**src/rtl/rename_pkg.sv**
```systemverilog
// Shared rename-stage definitions: default register-file sizes, derived
// index widths, register typedefs and the free-list pointer sizing helper.
package rename_pkg;

    localparam int RN_ARCH_REGS = 32;
    localparam int RN_PHYS_REGS = 64;
    localparam int RN_AREG_W    = $clog2(RN_ARCH_REGS);
    localparam int RN_PREG_W    = $clog2(RN_PHYS_REGS);
    localparam int RN_FL_DEPTH  = RN_PHYS_REGS - RN_ARCH_REGS;

    typedef logic [RN_AREG_W-1:0] areg_t;
    typedef logic [RN_PREG_W-1:0] preg_t;

    // Free-list pointer width: index bits plus one wrap bit.
    function automatic int fl_ptr_width(input int depth);
        if (depth <= 1) begin
            return 2;
        end else begin
            return $clog2(depth) + 1;
        end
    endfunction

endpackage

```
**src/rtl/rename_free_list.sv**
```systemverilog
// Circular free list of physical registers. head is the speculative
// allocation pointer, chead the committed allocation pointer and tail the
// return pointer. A flush rewinds head to chead in a single cycle.
module rename_free_list
    import rename_pkg::*;
#(
    parameter int ARCH_REGS = RN_ARCH_REGS,
    parameter int PHYS_REGS = RN_PHYS_REGS
)(
    input  logic                          clk,
    input  logic                          rst,
    input  logic                          pop,
    input  logic                          push,
    input  logic [$clog2(PHYS_REGS)-1:0]  push_data,
    input  logic                          commit,
    input  logic                          flush,
    output logic [$clog2(PHYS_REGS)-1:0]  pop_data,
    output logic [$clog2(PHYS_REGS):0]    count
);

    localparam int PREG_W   = $clog2(PHYS_REGS);
    localparam int CNT_W    = PREG_W + 1;
    localparam int FL_DEPTH = PHYS_REGS - ARCH_REGS;
    localparam int PTR_W    = fl_ptr_width(FL_DEPTH);
    localparam int IDX_W    = PTR_W - 1;

    logic [PREG_W-1:0] fl_mem_r [FL_DEPTH];
    logic [PTR_W-1:0]  head_r;
    logic [PTR_W-1:0]  chead_r;
    logic [PTR_W-1:0]  tail_r;
    logic [CNT_W-1:0]  count_s;

    // Advance a pointer modulo FL_DEPTH, toggling the wrap bit on wrap.
    function automatic logic [PTR_W-1:0] ptr_inc(input logic [PTR_W-1:0] p);
        logic [PTR_W-1:0] r;
        if (p[IDX_W-1:0] == IDX_W'(FL_DEPTH - 1)) begin
            r = {~p[PTR_W-1], {IDX_W{1'b0}}};
        end else begin
            r = {p[PTR_W-1], p[IDX_W-1:0] + IDX_W'(1)};
        end
        return r;
    endfunction

    // Pointer and storage update: push/commit on retire, pop or rewind on flush.
    always_ff @(posedge clk) begin
        if (rst) begin
            for (int k = 0; k < FL_DEPTH; k++) begin
                fl_mem_r[k] <= PREG_W'(ARCH_REGS + k);
            end
            head_r  <= {PTR_W{1'b0}};
            chead_r <= {PTR_W{1'b0}};
            tail_r  <= {1'b1, {IDX_W{1'b0}}};
        end else begin
            if (push) begin
                fl_mem_r[tail_r[IDX_W-1:0]] <= push_data;
                tail_r <= ptr_inc(tail_r);
            end
            if (commit) begin
                chead_r <= ptr_inc(chead_r);
            end
            if (flush) begin
                head_r <= commit ? ptr_inc(chead_r) : chead_r;
            end else if (pop) begin
                head_r <= ptr_inc(head_r);
            end
        end
    end

    // Occupancy from tail minus head, accounting for the wrap bit.
    always_comb begin
        if (tail_r[PTR_W-1] == head_r[PTR_W-1]) begin
            count_s = CNT_W'(tail_r[IDX_W-1:0]) - CNT_W'(head_r[IDX_W-1:0]);
        end else begin
            count_s = CNT_W'(FL_DEPTH) + CNT_W'(tail_r[IDX_W-1:0])
                    - CNT_W'(head_r[IDX_W-1:0]);
        end
    end

    assign pop_data = fl_mem_r[head_r[IDX_W-1:0]];
    assign count    = count_s;

endmodule

```
**src/rtl/rename_map_unit.sv**
```systemverilog
// Register rename stage: speculative and committed RATs, a checkpointed free
// list, and a single registered output slot with valid/ready handshake.
module rename_map_unit
    import rename_pkg::*;
#(
    parameter int ARCH_REGS = RN_ARCH_REGS,
    parameter int PHYS_REGS = RN_PHYS_REGS,
    localparam int AREG_W   = $clog2(ARCH_REGS),
    localparam int PREG_W   = $clog2(PHYS_REGS)
)(
    input  logic              clk,
    input  logic              rst,
    input  logic              in_valid,
    output logic              in_ready,
    input  logic [AREG_W-1:0] in_rs1,
    input  logic [AREG_W-1:0] in_rs2,
    input  logic [AREG_W-1:0] in_rd,
    input  logic              in_writes_rd,
    output logic              out_valid,
    input  logic              out_ready,
    output logic [PREG_W-1:0] out_ps1,
    output logic [PREG_W-1:0] out_ps2,
    output logic [PREG_W-1:0] out_pd,
    output logic [PREG_W-1:0] out_old_pd,
    input  logic              retire_valid,
    input  logic              retire_writes_rd,
    input  logic [AREG_W-1:0] retire_rd,
    input  logic [PREG_W-1:0] retire_pd,
    input  logic [PREG_W-1:0] retire_old_pd,
    input  logic              flush,
    output logic [PREG_W:0]   free_count
);

    logic [PREG_W-1:0] rat_r  [ARCH_REGS];
    logic [PREG_W-1:0] crat_r [ARCH_REGS];

    logic              out_valid_r;
    logic [PREG_W-1:0] out_ps1_r;
    logic [PREG_W-1:0] out_ps2_r;
    logic [PREG_W-1:0] out_pd_r;
    logic [PREG_W-1:0] out_old_pd_r;

    logic              alloc_s;
    logic              in_ready_s;
    logic              accept_s;
    logic              pop_s;
    logic              retire_s;
    logic [PREG_W-1:0] fl_head_s;
    logic [PREG_W:0]   fl_count_s;
    logic [PREG_W-1:0] ps1_s;
    logic [PREG_W-1:0] ps2_s;
    logic [PREG_W-1:0] old_pd_s;

    assign alloc_s  = in_writes_rd && (in_rd != {AREG_W{1'b0}});
    assign retire_s = retire_valid && retire_writes_rd && (retire_rd != {AREG_W{1'b0}});
    assign accept_s = in_valid && in_ready_s;
    assign pop_s    = accept_s && alloc_s;

    // Acceptance: no flush, output slot free or draining, and a free register if one is needed.
    always_comb begin
        in_ready_s = 1'b0;
        if (flush) begin
            in_ready_s = 1'b0;
        end else if (out_valid_r && !out_ready) begin
            in_ready_s = 1'b0;
        end else if (alloc_s && (fl_count_s == {(PREG_W+1){1'b0}})) begin
            in_ready_s = 1'b0;
        end else begin
            in_ready_s = 1'b1;
        end
    end

    // Source and previous-destination lookups; x0 always reads physical 0.
    always_comb begin
        ps1_s    = {PREG_W{1'b0}};
        ps2_s    = {PREG_W{1'b0}};
        old_pd_s = {PREG_W{1'b0}};
        if (in_rs1 != {AREG_W{1'b0}}) begin
            ps1_s = rat_r[in_rs1];
        end else begin
            ps1_s = {PREG_W{1'b0}};
        end
        if (in_rs2 != {AREG_W{1'b0}}) begin
            ps2_s = rat_r[in_rs2];
        end else begin
            ps2_s = {PREG_W{1'b0}};
        end
        if (alloc_s) begin
            old_pd_s = rat_r[in_rd];
        end else begin
            old_pd_s = {PREG_W{1'b0}};
        end
    end

    rename_free_list #(
        .ARCH_REGS (ARCH_REGS),
        .PHYS_REGS (PHYS_REGS)
    ) u_free_list (
        .clk       (clk),
        .rst       (rst),
        .pop       (pop_s),
        .push      (retire_s),
        .push_data (retire_old_pd),
        .commit    (retire_s),
        .flush     (flush),
        .pop_data  (fl_head_s),
        .count     (fl_count_s)
    );

    // RAT maintenance: committed map on retire, speculative map on allocate or flush restore.
    always_ff @(posedge clk) begin
        if (rst) begin
            for (int i = 0; i < ARCH_REGS; i++) begin
                rat_r[i]  <= PREG_W'(i);
                crat_r[i] <= PREG_W'(i);
            end
        end else begin
            if (retire_s) begin
                crat_r[retire_rd] <= retire_pd;
            end
            if (flush) begin
                for (int i = 0; i < ARCH_REGS; i++) begin
                    rat_r[i] <= (retire_s && (retire_rd == AREG_W'(i))) ? retire_pd : crat_r[i];
                end
            end else if (pop_s) begin
                rat_r[in_rd] <= fl_head_s;
            end
        end
    end

    // Output slot: load on accept, clear on flush or drain, otherwise hold.
    always_ff @(posedge clk) begin
        if (rst) begin
            out_valid_r  <= 1'b0;
            out_ps1_r    <= {PREG_W{1'b0}};
            out_ps2_r    <= {PREG_W{1'b0}};
            out_pd_r     <= {PREG_W{1'b0}};
            out_old_pd_r <= {PREG_W{1'b0}};
        end else if (flush) begin
            out_valid_r <= 1'b0;
        end else if (accept_s) begin
            out_valid_r  <= 1'b1;
            out_ps1_r    <= ps1_s;
            out_ps2_r    <= ps2_s;
            out_pd_r     <= alloc_s ? fl_head_s : {PREG_W{1'b0}};
            out_old_pd_r <= old_pd_s;
        end else if (out_ready) begin
            out_valid_r <= 1'b0;
        end
    end

    assign in_ready   = in_ready_s;
    assign out_valid  = out_valid_r;
    assign out_ps1    = out_ps1_r;
    assign out_ps2    = out_ps2_r;
    assign out_pd     = out_pd_r;
    assign out_old_pd = out_old_pd_r;
    assign free_count = fl_count_s;

endmodule

```
**config.mk**
```make
export PLATFORM = ihp-sg13g2
export DESIGN_NAME = rename_map_unit
export DESIGN_NICKNAME = d
export VERILOG_FILES = /design/src/rtl/rename_pkg.sv /design/src/rtl/rename_free_list.sv /design/src/rtl/rename_map_unit.sv
export SDC_FILE = /design/constraint.sdc
export NUM_CORES = 1
export LEC_CHECK = 0
export BUFFER_PORTS_ARGS = -buffer_cell sg13g2_buf_4
export CAP_MARGIN = 15
export CORE_ASPECT_RATIO = 0.5
export CORE_MARGIN = 24
export CORE_UTILIZATION = 30
export DETAILED_ROUTE_END_ITERATION = 8
export PLACE_DENSITY = 0.43
export SYNTH_ARGS = -nofsm -noshare
export SYNTH_HDL_FRONTEND = slang
export SYNTH_SLANG_ARGS = --single-unit
```
**constraint.sdc**
```tcl
create_clock -name clk -period 2.5 [get_ports clk]
set_input_delay 0.5 -clock clk [delete_from_list [all_inputs] [get_ports clk]]
set_output_delay 0.5 -clock clk [all_outputs]
set_load 0.03 [all_outputs]
```
# After elaboration in Yosys (flattened, before gate mapping)
# Memories as Yosys holds them, arrays and structs flattened. A register that Yosys moved wholly into a read port is not among the register bits.
# Index checks and enable logic that the tools add are counted.
word_totals:
  reg_bits: 43
  ram_bits: 576
  inputBits: 40
  out_inout_bits: 33
  wordCells: 249
  n_memories: 3
mem_list:
  columns: ["name", "words", "width", "read_ports", "rd_ports_with_merged_regs", "write_ports", "line_no", "text"]
  rows:
  - ["crat_r", 32, 6, 32, 0, 32, "rename_map_unit.sv:35", "logic [PREG_W-1:0] crat_r [ARCH_REGS];"]
  - ["rat_r", 32, 6, 3, 0, 32, "rename_map_unit.sv:34", "logic [PREG_W-1:0] rat_r [ARCH_REGS];"]
  - ["u_free_list.fl_mem_r", 32, 6, 1, 1, 32, "rename_free_list.sv:27", "logic [PREG_W-1:0] fl_mem_r [FL_DEPTH];"]
classes:
  addsub: 6
  eq_ne: 35
  muxes: 103
  n_bitwise: 36
  n_reduce_logical: 56
op_table:
  columns: ["op", "n"]
  rows:
  - ["two-way mux 6 bit", 76]
  - ["equality test 5 bit (second input constant)", 19]
  - ["equality test 5 x 4 -> 1 bit (second input constant)", 8]
  - ["logical AND 1 bit", 39]
  - ["bitwise OR 1 bit", 32]
  - ["two-way mux 5 bit", 6]
  - ["equality test 5 x 3 -> 1 bit (second input constant)", 4]
  - ["two-way mux 1 bit", 20]
  - ["nonzero test 5 bit", 4]
  - ["OR reduction 6 bit", 3]
  - ["adder 5 x 1 -> 5 bit (second input constant)", 3]
  - ["equality test 5 x 2 -> 1 bit (second input constant)", 2]
  - ["adder 6 x 5 -> 7 bit (first input constant)", 1]
  - ["zero test 7 bit", 1]
  - ["two-way mux 7 bit", 1]
  - ["subtractor 7 x 5 -> 7 bit", 1]
  - ["AND reduction 2 bit", 3]
  - ["nonzero test 2 bit", 3]
  - ["subtractor 5 x 5 -> 6 bit", 1]
  - ["equality test 5 x 1 -> 1 bit (second input constant)", 1]
  - ["zero test 5 bit", 1]
  - ["inverter 1 bit", 4]
  - ["OR reduction 2 bit", 1]
  - ["equality test 1 bit", 1]
  - ["zero test 1 bit", 1]

# Longest topological paths before layout
# Gate-level depths: netlist (run 1).
depth:
  ltp_word: 16
  mapped_depth: 14
  ltp_nobuf: 9

# By module
# A second synthesis (run 1) with hierarchy kept.
unflattened:
  hier_cells: 3244
  area_unflattened_um2: 60636.3
modules_own_cells:
  columns: ["mod", "instances", "cells_each", "area_each_um2", "seq_area_each_um2"]
  rows:
  - ["rename_map_unit", 1, 2232, 41307.7, 19448.6]
  - ["rename_free_list", 1, 1012, 19328.6, 10532.6]

# Least setup slack after synthesis (run 1)
# OpenSTA, ideal clock, no wires.
synth_timing:
  path_kind: "in2out"
  from: "input port in_rd[1]"
  to: "output port in_ready"
  arrival_ns: 1.578
  slack_ns: 0.422
  cell_stages: 10
  cell_sequence: "buf_1 > or2_1 > o21ai_1 > nor4_1 > and2_1 > and4_1 > buf_8 > buf_8 > nand2_1 > and2_1"
synth_between:
  elab_chain_cells: 6
synth_lines:
  columns: ["item", "line_no", "text"]
  rows:
  - ["from (decl)", "rename_map_unit.sv:17", "input logic [AREG_W-1:0] in_rd,"]
  - ["nonzero test 5 bit", "rename_map_unit.sv:54", "assign alloc_s = in_writes_rd && (in_rd != {AREG_W{1'b0}});"]
  - ["logical AND 1 bit", "rename_map_unit.sv:54", null]
  - ["logical AND 1 bit", "rename_map_unit.sv:66", "end else if (alloc_s && (fl_count_s == {(PREG_W+1){1'b0}})) begin"]
  - ["two-way mux 1 bit", "rename_map_unit.sv:66", null]
  - ["two-way mux 1 bit", "rename_map_unit.sv:64", "end else if (out_valid_r && !out_ready) begin"]
  - ["two-way mux 1 bit", "rename_map_unit.sv:62", "if (flush) begin"]
  - ["to (decl)", "rename_map_unit.sv:14", "output logic in_ready,"]
# No other way between the ends.

# Worst setup path after layout (run 1)
layout_timing:
  from: "register u_free_list.head_r[0]"
  to: "output port in_ready"
layout_between:
  elab_chain_cells: 7
layout_lines:
  columns: ["item", "line_no", "text"]
  rows:
  - ["from (decl)", "rename_free_list.sv:28", "logic [PTR_W-1:0] head_r;"]
  - ["from (signal assigned)", "rename_free_list.sv:50", "head_r <= {PTR_W{1'b0}};"]
  - ["from (signal assigned)", "rename_free_list.sv:62", "head_r <= commit ? ptr_inc(chead_r) : chead_r;"]
  - ["from (signal assigned)", "rename_free_list.sv:64", "head_r <= ptr_inc(head_r);"]
  - ["subtractor 7 x 5 -> 7 bit / subtractor 5 x 5 -> 6 bit (equally long branches)", "rename_free_list.sv:75, rename_free_list.sv:72", null]
  - ["two-way mux 7 bit *", "rename_free_list.sv:71", "if (tail_r[PTR_W-1] == head_r[PTR_W-1]) begin"]
  - ["zero test 7 bit *", "rename_map_unit.sv:66", null]
  - ["logical AND 1 bit *", "rename_map_unit.sv:66", null]
  - ["two-way mux 1 bit *", "rename_map_unit.sv:66", null]
  - ["two-way mux 1 bit *", "rename_map_unit.sv:64", null]
  - ["two-way mux 1 bit *", "rename_map_unit.sv:62", null]
# Mark *: on every way between the ends. The rest lies on a longest branch, timed or not.

==> results.toml, run 1 <==
[clocking]
htree_num_levels = 4
cts_root_buffer = "buf_16"
cts-hold-fix-buffers = 0
clock_latency_ns = 0.37
tritoncts_clock_tree = "done"
worst_setup_hold_path_clk_slew_ns = 0.03
cts_inserted_buffers = 94
clock_path_buffers = 3
tritoncts_num_sinks = 612

[pwr]
p_seq_share_pct = 54.9
p_total_mw = 23.4
power.clock.fraction_pct = 37.8
power-per-cell-area_nw_per_um2 = 326
p_sw_mw = 4.32
worst_ir_drop_vdd_uv = 15100
p_int_mw = 19.1
power.share.switching_pct = 18.4
leakage_nw = 8380
p_comb_share_pct = 7.3

[route]
detailed_route_via_count = 26700
routed_wirelength_um = 175000
drt_iter0_drc = 1269
vias_per_cell = 6.34
drt.antenna.violating_nets = 0
metal2_wire_length_um = 81700
dr_wl_metal4_um = 3310
metal3_length_um = 90300
wl_per_cell_um = 41.6
drc_errors = 0
first_pass_iters = 5

[run_status]
failed_checks = "max-fanout violations"
run_status = "complete, but fails checks"

[cells_and_area]
post-route-util_pct = 35.9
most-common-layout-cells = "tiehi, dfrbpq_1, buf_1"
mostFrequentLayoutCell = "tiehi"
antenna_cells_inserted = 0
final_layout_size_suffix_gt1_share_pct = 7.40
area_delta_synth_final_pct = 17.9
finish.net_count = 4257
fillerInstances = 12600

[floorplanning]
die_height_um = 366
dieWidth_um = 685
io_pins = 73
std_cell_rows = 83
floorplan.initialDensity_pct = 30.5
tapCellCount = 0
core_um2 = 200000
die_area_um2 = 251000

[timing]
report.final.setup_viol = 0
final.setup.worst_slack_ns = 0.179
final_min_period_over_clock_period_pct = 92.9
timing.fmax_mhz = 431
setup-tns-final_ns = 0
rsz_0062_raised_after_global_routing = "false"
max_slew_margin_pct = 76.1
worst_slew_pin_slew_ns = 0.599
count_of_final_max_slew_check_failures = 0
finalWorstPathRequiredPeriod_ns = 2.32
fin_hold_ws_ns = 0.295
fin_worst_skew_ns = 0.0226
number_of_max_fanout_violations_in_the_final_report = 1
timing.final.hold_violations = 0

[logic_synthesis]
seq_area_frac_synth_pct = 49.3
synth-seq-cells = 612
synth_comb_area_leader = "multiplexers"
synth_top_flop_cell = "dfrbpq_1"
synth_xor_xnor_area_share_pct = 0.477
syn_area_um2 = 60800
synth_simple_gate_area_share_pct = 15.1
syn_inst = 3313
yosys-mux-area-fraction_pct = 16.1
ys.warnings.count = 1
synth-compound-area-share_pct = 12.2
yosysUniqueCellTypes = 41
avgSynthCellArea_um2 = 18.4

[grt]
grt_use_total_pct = 8.93
grt_pass1_vias = 28100
grt_remaining_overflow = 0
grt_first_pass_wirelength_um = 247000
grt_max_degree = 17
antenna_found_initial = 2

[placement]
sum_of_net_half_perimeters_after_detailed_placement_um = 140000
globalplace.congestion = 0.502
place_ws_ns = -0.00664
numPortBuffers = 72

[setup_path]
setup.worst_path.start_class = "flop"
r2r_cells = 11
critPathMostFrequentCell = "or3_2"
critical_path.slowest_cell = "or3_2"
path_cells = "nor2b_2 -> a221oi_1 -> or3_2 -> a21o_1 -> or3_2 -> nand2_1 -> and2_1 -> buf_4"
cp-end-kind = "primary output"
timing.critical_path.max_delay_family = "simple AND/OR/NAND/NOR gates"
worst_r2r_endpoint = "rat_r[26][3]$_DFFE_PP_"
worst_ep_arrival_time_ns = 1.82
timing.critical_path.buf_inv = 1
regToRegSetupSlack_ns = 0.25
cp_max_fo = 6
critical_path_required_ns = 2.00
cp_peak_stage_delay_ns = 0.27
critical_path_class = "flop to primary output"

[hold_path]
hold_crit_class = "flop to flop"
worst_hold_path_cells = 2
min-delay-start = "u_free_list.fl_mem_r[18][0]$_SDFFCE_PN0P_"
worstHoldEndpoint = "u_free_list.fl_mem_r[18][0]$_SDFFCE_PN0P_"

[flow_run]
cap_violations = 0
==> synth_stat cells (all sizes together) (107+ instances only) <==
cell type	count	area [um2]
nor2	169	1240
inv	139	784
mux2	152	2760
mux4	184	7010
a22oi	157	1700
buf	372	3370
a21oi	212	1980
o21ai	315	2860
nor3	107	971
dfrbpq	612	30000
nand3	135	1220
nand2	363	2630
==> layout make-up <==
cell class	instances	area [um2]	area share, %
Clock inverter	1	10.9	0.0152
Clock buffer	97	4400	6.14
Tie cell	612	4440	6.20
Multi-Input combinational cell	2188	26700	37.2
Inverter	139	784	1.09
Sequential cell	612	30000	41.8
Timing Repair Buffer	570	5400	7.53
==> per-layer routing <==
metal	vias up	track usage (%)	part of all wire [%]
Metal5	-	0	0
Metal4	0	0.0265	1.9
Metal3	463	16.8	52
Metal2	12700	19.1	47
Metal1	13600	-	-
==> power groups by stage <==
stage / Sequential [mW] / Combinational [mW] / Clock (mW)
after floorplan: 12.9 / 1.09 / 0
after global routing: 12.8 / 1.85 / 9.32
final: 12.8 / 1.71 / 8.85
after CTS: 12.8 / 1.70 / 8.95
after global placement: 12.9 / 1.69 / 0
after detailed placement: 12.9 / 1.69 / 0
==> cell families after synthesis <==
group	Yosys count
AND/OR/NAND/NOR	1085
AO/OA/AOI/OAI	747
flip-flops	612
buffers and inverters	512
multiplexers	336
XOR/XNOR	20
other	1
==> worst max path at each step <==
stage,startpoint,end,cells past startpoint
finish,u_free_list.head_r[0]$_SDFFE_PP0P_,in_ready,8
detailed placement,retire_writes_rd,u_free_list.fl_mem_r[20][3]$_SDFFCE_PN0P_,11
global route,u_free_list.head_r[1]$_SDFFE_PP0P_,in_ready,9
global placement,retire_writes_rd,u_free_list.fl_mem_r[20][0]$_SDFFCE_PN0P_,11
CTS,u_free_list.head_r[0]$_SDFFE_PP0P_,in_ready,8
floorplan,in_rd[1],in_ready,10
==> through the flow <==
step,cells,cell area [um2]
2_1_floorplan,3924,65200
3_3_place_gp,4111,67200
3_5_place_dp,4111,67200
4_1_cts,4215,71600
5_1_grt,4219,71700
6_report,4219,71700
==> flip-flops by register name, summed over array words and instances (netlist names), named ones only <==
name	count
rat_r	186
out_old_pd	6
u_free_list.tail_r	6
out_ps2	6
u_free_list.fl_mem_r	192
crat_r	186
out_valid	1
u_free_list.chead_r	6
u_free_list.head_r	6
out_ps1	6
out_pd	6
==> worst min-delay path: cells and delay by family, from the launching register on <==
family / cells / cell delay (ns)
and+or+nand+nor: 1 / 0.04
DFF: 1 / 0.18
AOI/OAI and AO/OA: 1 / 0.04
==> timing repair <==
item                       4_1_cts  5_1_grt
setup endpoints to repair        2        2
gates resized for setup          3        4
setup buffers                    6        4
pin swaps                        3        5
Note: power is estimated with default switching activity, not from simulation.
==> run 2, diff against run 1 <==
PLACE_DENSITY = 0.52   (was 0.43)
==> run 2 against run 1 <==
Net effect:
- the flow still finishes with violations (max-fanout violations)
- worst setup slack lost 0.010 ns
- clock power shrank 0.8%
- combinational power shrank 2%
- fmax shrank 0.44%
- register-to-register slack lost 0.08 ns
- utilization shrank 0.18 points
- count of clock-buffer cells in the layout is the same
- worst hold slack is essentially flat
- non-clock buffer count shrank 27
- flip-flop and latch count is the same
- sequential share of layout area grew 0.21 points
- critical path type unchanged
==> results.toml, run 2 (synthesized netlist as in run 1, its figures left out) <==
[route]
first_pass_iters = 5
dr_wl_metal4_um = 4790
detailed_route_via_count = 27100
drc_errors = 0
routed_wirelength_um = 165000
metal2_wire_length_um = 79300
drt_iter0_drc = 1669
vias_per_cell = 6.46
drt.antenna.violating_nets = 0
wl_per_cell_um = 39.5
metal3_length_um = 81100

[hold_path]
worst_hold_path_cells = 2
hold_crit_class = "flop to flop"

[floorplanning]
die_area_um2 = 251000
dieWidth_um = 685
floorplan.initialDensity_pct = 30.5
std_cell_rows = 83
tapCellCount = 0
core_um2 = 200000
die_height_um = 366
io_pins = 73

[setup_path]
r2r_cells = 8
critical_path_required_ns = 2.00
critical_path.slowest_cell = "or3_1"
cp_peak_stage_delay_ns = 0.27
path_cells = "nor2b_2 -> a221oi_1 -> or3_2 -> a21o_1 -> or3_1 -> nand2_1 -> and2_1 -> buf_4"
critical_path_class = "flop to primary output"
worst_ep_arrival_time_ns = 1.83
setup.worst_path.start_class = "flop"
cp-end-kind = "primary output"
cp_max_fo = 6

[grt]
grt_pass1_vias = 27700
grt_use_total_pct = 8.33
grt_first_pass_wirelength_um = 234000
grt_remaining_overflow = 0
antenna_found_initial = 1
grt_max_degree = 17

[placement]
numPortBuffers = 72
sum_of_net_half_perimeters_after_detailed_placement_um = 132000
globalplace.congestion = 0.520
dp.cells = 4089

[clocking]
tritoncts_num_sinks = 612
htree_num_levels = 4
tritoncts_clock_tree = "done"
clock_latency_ns = 0.37
cts_inserted_buffers = 94
cts_root_buffer = "buf_16"
clock_path_buffers = 3
cts-hold-fix-buffers = 0
worst_setup_hold_path_clk_slew_ns = 0.02

[cells_and_area]
multi_input_area_um2 = 26700
fin_cells = 4192
final_layout_size_suffix_gt1_share_pct = 7.32
antenna_cells_inserted = 0
largest_reg_flops = 192
largest_registers = "u_free_list.fl_mem_r: 192 flops, crat_r: 186 flops, rat_r: 186 flops"
finish.net_count = 4230
area_delta_synth_final_pct = 17.3
regArea_um2 = 30000
largest_register = "u_free_list.fl_mem_r"
fillerInstances = 12600
most-common-layout-cells = "dfrbpq_1, tiehi, nand2_1"
post-route-util_pct = 35.7

[pwr]
power-per-cell-area_nw_per_um2 = 327
worst_ir_drop_vdd_uv = 9830
leakage_nw = 8400
p_total_mw = 23.3

[flow_run]
cap_violations = 0

[timing]
fin_worst_skew_ns = 0.0359
number_of_max_fanout_violations_in_the_final_report = 1
count_of_final_max_slew_check_failures = 0
max_slew_margin_pct = 77.1
worst_slew_pin_slew_ns = 0.573
report.final.setup_viol = 0
timing.final.hold_violations = 0
finalWorstPathRequiredPeriod_ns = 2.33
setup-tns-final_ns = 0
final_min_period_over_clock_period_pct = 93.3
timing.fmax_mhz = 429

[run_status]
failed_checks = "max-fanout violations"
run_status = "complete, but fails checks"
[run 2: layer usage]
metal	up-vias	part of all wire (%)	track usage [%]
Metal1	13500	-	-
Metal4	32	2.9	0.230
Metal2	12800	48	18.5
Metal5	-	0.17	0.0133
Metal3	663	49	14.9
[run 2: repair_timing]
action / 4_1_cts / 5_1_grt
gates resized for setup: 0 / 1
setup buffers: 0 / 5
setup endpoints to repair: 0 / 1
[run 2: path summary, 6_finish.rpt]
check | start | end | slack [ns]
worst max register to register | flop | rat_r[13][5]$_DFFE_PP_ | 0.17
worst max-delay path | u_free_list.head_r[0]$_SDFFE_PP0P_ | in_ready | 0.17
worst min register to register | crat_r[31][0]$_SDFFCE_PN1P_ | crat_r[31][0]$_SDFFCE_PN1P_ | 0.29
worst min-delay path | crat_r[31][0]$_SDFFCE_PN1P_ | crat_r[31][0]$_SDFFCE_PN1P_ | 0.29
[run 2: through the flow]
stage / worst slack [ns] / hold WS [ns] / area [um2]
after global placement: 0.152 / 0.282 / 66900
after detailed placement: 0.134 / 0.288 / 66900
after CTS: 0.0311 / 0.277 / 71300
final: 0.168 / 0.294 / 71300
after floorplan: 0.422 / 0.270 / 65200
after global routing: -0.00287 / 0.259 / 71300
[run 2: worst max-delay path: cells and delay by family, from the launching register on]
family	cells	cell delay (ns)
flops	1	0.24
simple gates	5	0.87
compound gates	2	0.24
buf+inv	1	0.14
[run 2: report_power, final]
part | total [mW] | switching (mW) | internal [mW]
clock network | 8.78 | 3.13 | 5.64
registers | 12.8 | 0.0771 | 12.8
logic | 1.67 | 1.03 | 0.638
total | 23.3 | 4.24 | 19.0
[run 2: final cells by class]
class,instances,share of cell area [%]
clock buffer,97,6.17
clock inverter,1,0.0153
inverter,139,1.10
multi-input combinational,2188,37.4
sequential,612,42.0
tie,612,6.23
timing repair buffer,543,7.07
==> run 3, diff against run 2 <==
CORE_UTILIZATION = 62   (was 30)
PLACE_DENSITY = 0.85   (was 0.52)
==> run 3 against run 2 <==
Net effect:
- the flow still finishes with violations (max-fanout violations)
- clock skew decreased by 0.023 ns
- die area decreased by 47%
- critical path depth increased by 4
- register-to-register slack got worse by 0.03 ns
- wire length decreased by 8.4%
- sequential power about the same
- non-clock buffer count decreased by 17
- via count increased by 8.3%
- combinational power decreased by 4%
- final area decreased by 0.38%
- fmax decreased by 1.2%
- critical endpoint is now rat_r[1][0]$_DFFE_PP_
- largest power group unchanged
==> results.toml, run 3 (synthesized netlist as in run 1, its figures left out) <==
[route]
drt.antenna.violating_nets = 0
drt_iter0_drc = 2962
detailed_route_via_count = 29300
metal3_length_um = 64600
first_pass_iters = 5
wl_per_cell_um = 36.3
drc_errors = 0
vias_per_cell = 7.02
dr_wl_metal4_um = 16100
routed_wirelength_um = 152000
metal2_wire_length_um = 68500

[setup_path]
critical_path_class = "flop to flop"
critical_path.slowest_cell = "dfrbpq_1"
r2r_start = "u_free_list.tail_r[2]$_SDFFE_PP0P_"
r2r_cells = 12
regToRegSetupSlack_ns = 0.14
worst_r2r_endpoint = "rat_r[1][0]$_DFFE_PP_"
cp_max_fo = 8
critPathMostFrequentCell = "buf_1"
timing.critical_path.max_delay_family = "buffers and inverters"
path_depth = 12
path_cells = "inv_4 -> a221oi_1 -> or2_1 -> xnor2_1 -> and4_2 -> buf_1 -> buf_4 -> buf_1 -> a21oi_2 -> buf_1 -> and2_1 -> nor3_1"
cp_peak_stage_delay_ns = 0.27
cp-end-kind = "flop"
setup.worst_path.start_class = "flop"
critical_path_required_ns = 2.70
worst_ep_arrival_time_ns = 2.56
critPathLaunch = "u_free_list.tail_r[2]$_SDFFE_PP0P_"
setup.worst_path.end = "rat_r[1][0]$_DFFE_PP_"
timing.critical_path.buf_inv = 5

[grt]
grt_pass1_vias = 28200
grt_first_pass_wirelength_um = 223000
grt_remaining_overflow = 0
grt_max_degree = 17
grt_use_total_pct = 14.4
antenna_found_initial = 0

[pwr]
p_sw_mw = 4.13
p_comb_share_pct = 7.0
worst_ir_drop_vdd_uv = 4910
p_seq_share_pct = 55.4
p_int_mw = 19.0
power.clock.fraction_pct = 37.6
power.share.switching_pct = 17.8
leakage_nw = 2040
power-per-cell-area_nw_per_um2 = 326

[clocking]
cts_inserted_buffers = 94
tritoncts_clock_tree = "done"
clock_latency_ns = 0.34
cts_root_buffer = "buf_16"
worst_setup_hold_path_clk_slew_ns = 0.03
tritoncts_num_sinks = 612
htree_num_levels = 4
clock_path_buffers = 3

[hold_path]
hold_crit_class = "flop to flop"
worst_hold_path_cells = 2

[timing]
fin_worst_skew_ns = 0.0134
report.final.setup_viol = 0
final_min_period_over_clock_period_pct = 94.4
finalWorstPathRequiredPeriod_ns = 2.36
count_of_final_max_slew_check_failures = 0
max_slew_margin_pct = 76.9
worst_slew_pin_slew_ns = 0.578
number_of_max_fanout_violations_in_the_final_report = 1
timing.fmax_mhz = 424
fin_hold_ws_ns = 0.294
timing.final.hold_violations = 0

[floorplanning]
die_height_um = 269
io_pins = 73
std_cell_rows = 57
core_um2 = 95400
die_area_um2 = 132000
tapCellCount = 0
dieWidth_um = 491
floorplan.initialDensity_pct = 63.8

[cells_and_area]
stdcell_area_um2 = 71100
largest_register = "u_free_list.fl_mem_r"
final_layout_size_suffix_gt1_share_pct = 6.51
largest_registers = "u_free_list.fl_mem_r: 192 flops, crat_r: 186 flops, rat_r: 186 flops"
most-common-layout-cells = "dfrbpq_1, tiehi, buf_1"
finish.net_count = 4213
antenna_cells_inserted = 0
largest_reg_flops = 192
area_delta_synth_final_pct = 16.8

[flow_run]
cap_violations = 0

[run_status]
run_status = "complete, but fails checks"
failed_checks = "max-fanout violations"

[placement]
globalplace.congestion = 0.597
post_dp_cell_area_um2 = 66600
sum_of_net_half_perimeters_after_detailed_placement_um = 116000
numPortBuffers = 72
run 3: cell types whose count changed in the layout (fill, tap and decap cells not counted), sizes merged:
cell / change
buf: -17
run 3: worst min-delay path by stage:
| stage | slack, ns | to | startpoint |
|---|---|---|---|
| final | 0.29 | u_free_list.fl_mem_r[26][2]$_SDFFCE_PN0P_ | u_free_list.fl_mem_r[26][2]$_SDFFCE_PN0P_ |
| after global routing | 0.31 | crat_r[26][3]$_SDFFCE_PN1P_ | crat_r[26][3]$_SDFFCE_PN1P_ |
| after global placement | 0.28 | u_free_list.fl_mem_r[3][2]$_SDFFCE_PN0P_ | u_free_list.fl_mem_r[3][2]$_SDFFCE_PN0P_ |
| after detailed placement | 0.29 | u_free_list.fl_mem_r[26][2]$_SDFFCE_PN0P_ | u_free_list.fl_mem_r[26][2]$_SDFFCE_PN0P_ |
| after floorplan | 0.27 | crat_r[26][1]$_SDFFCE_PN1P_ | crat_r[26][1]$_SDFFCE_PN1P_ |
| after CTS | 0.29 | u_free_list.fl_mem_r[26][2]$_SDFFCE_PN0P_ | u_free_list.fl_mem_r[26][2]$_SDFFCE_PN0P_ |
run 3: metal layers:
layer	up-vias	track usage, %	share of wire, %
Metal1	13500	-	-
Metal3	2077	22.4	43
Metal4	153	1.95	11
Metal2	13600	34.3	45
Metal5	-	0.446	1.5
run 3: layout make-up:
cell class | instances | area (um2)
tie | 612 | 4440
sequential | 612 | 30000
fill | 3736 | 24300
inverter | 139 | 786
clock inverter | 1 | 10.9
multi-input combinational | 2188 | 26700
timing repair buffer | 526 | 4780
clock buffer | 97 | 4400
run 3: metrics by stage:
step                      TNS, ns  cells  setup slack, ns  utilization (%)  power [mW]
final                           0   4175            0.140             74.5        23.2
after global routing      -0.0120   4175          -0.0120             74.5        23.6
after CTS                       0   4172           0.0434             74.5        23.0
after detailed placement        0   4074           0.0359             69.9        14.5
after global placement          0   4074            0.104             69.9        14.4
after floorplan                 0   3924            0.422                -        14.0
run 3: worst register-to-register path, stage by stage, from the launching register on:
cell and delay [ns]:
dfrbpq_1 0.27, inv_4 0.09, a221oi_1 0.26, or2_1 0.19, xnor2_1 0.18, and4_2 0.26
buf_1 0.20, buf_4 0.18, buf_1 0.11, a21oi_2 0.10, buf_1 0.17, and2_1 0.12
nor3_1 0.10
run 3: repair_timing:
| action | in CTS | in global routing |
|---|---|---|
| setup endpoints to repair | 1 | 6 |
| pin swaps | 0 | 1 |
| resized for setup | 1 | 1 |
| hold buffers | 0 | 0 |
| setup buffers | 0 | 3 |
run 3: power by group through the flow:
| stage | Clock (mW) | Combinational, mW | Sequential (mW) |
|---|---|---|---|
| finish | 8.71 | 1.61 | 12.8 |
| global route | 9.02 | 1.70 | 12.8 |
| CTS | 8.65 | 1.55 | 12.8 |
| detailed placement | 0 | 1.53 | 12.9 |
| global placement | 0 | 1.50 | 12.9 |
| floorplan | 0 | 1.09 | 12.9 |
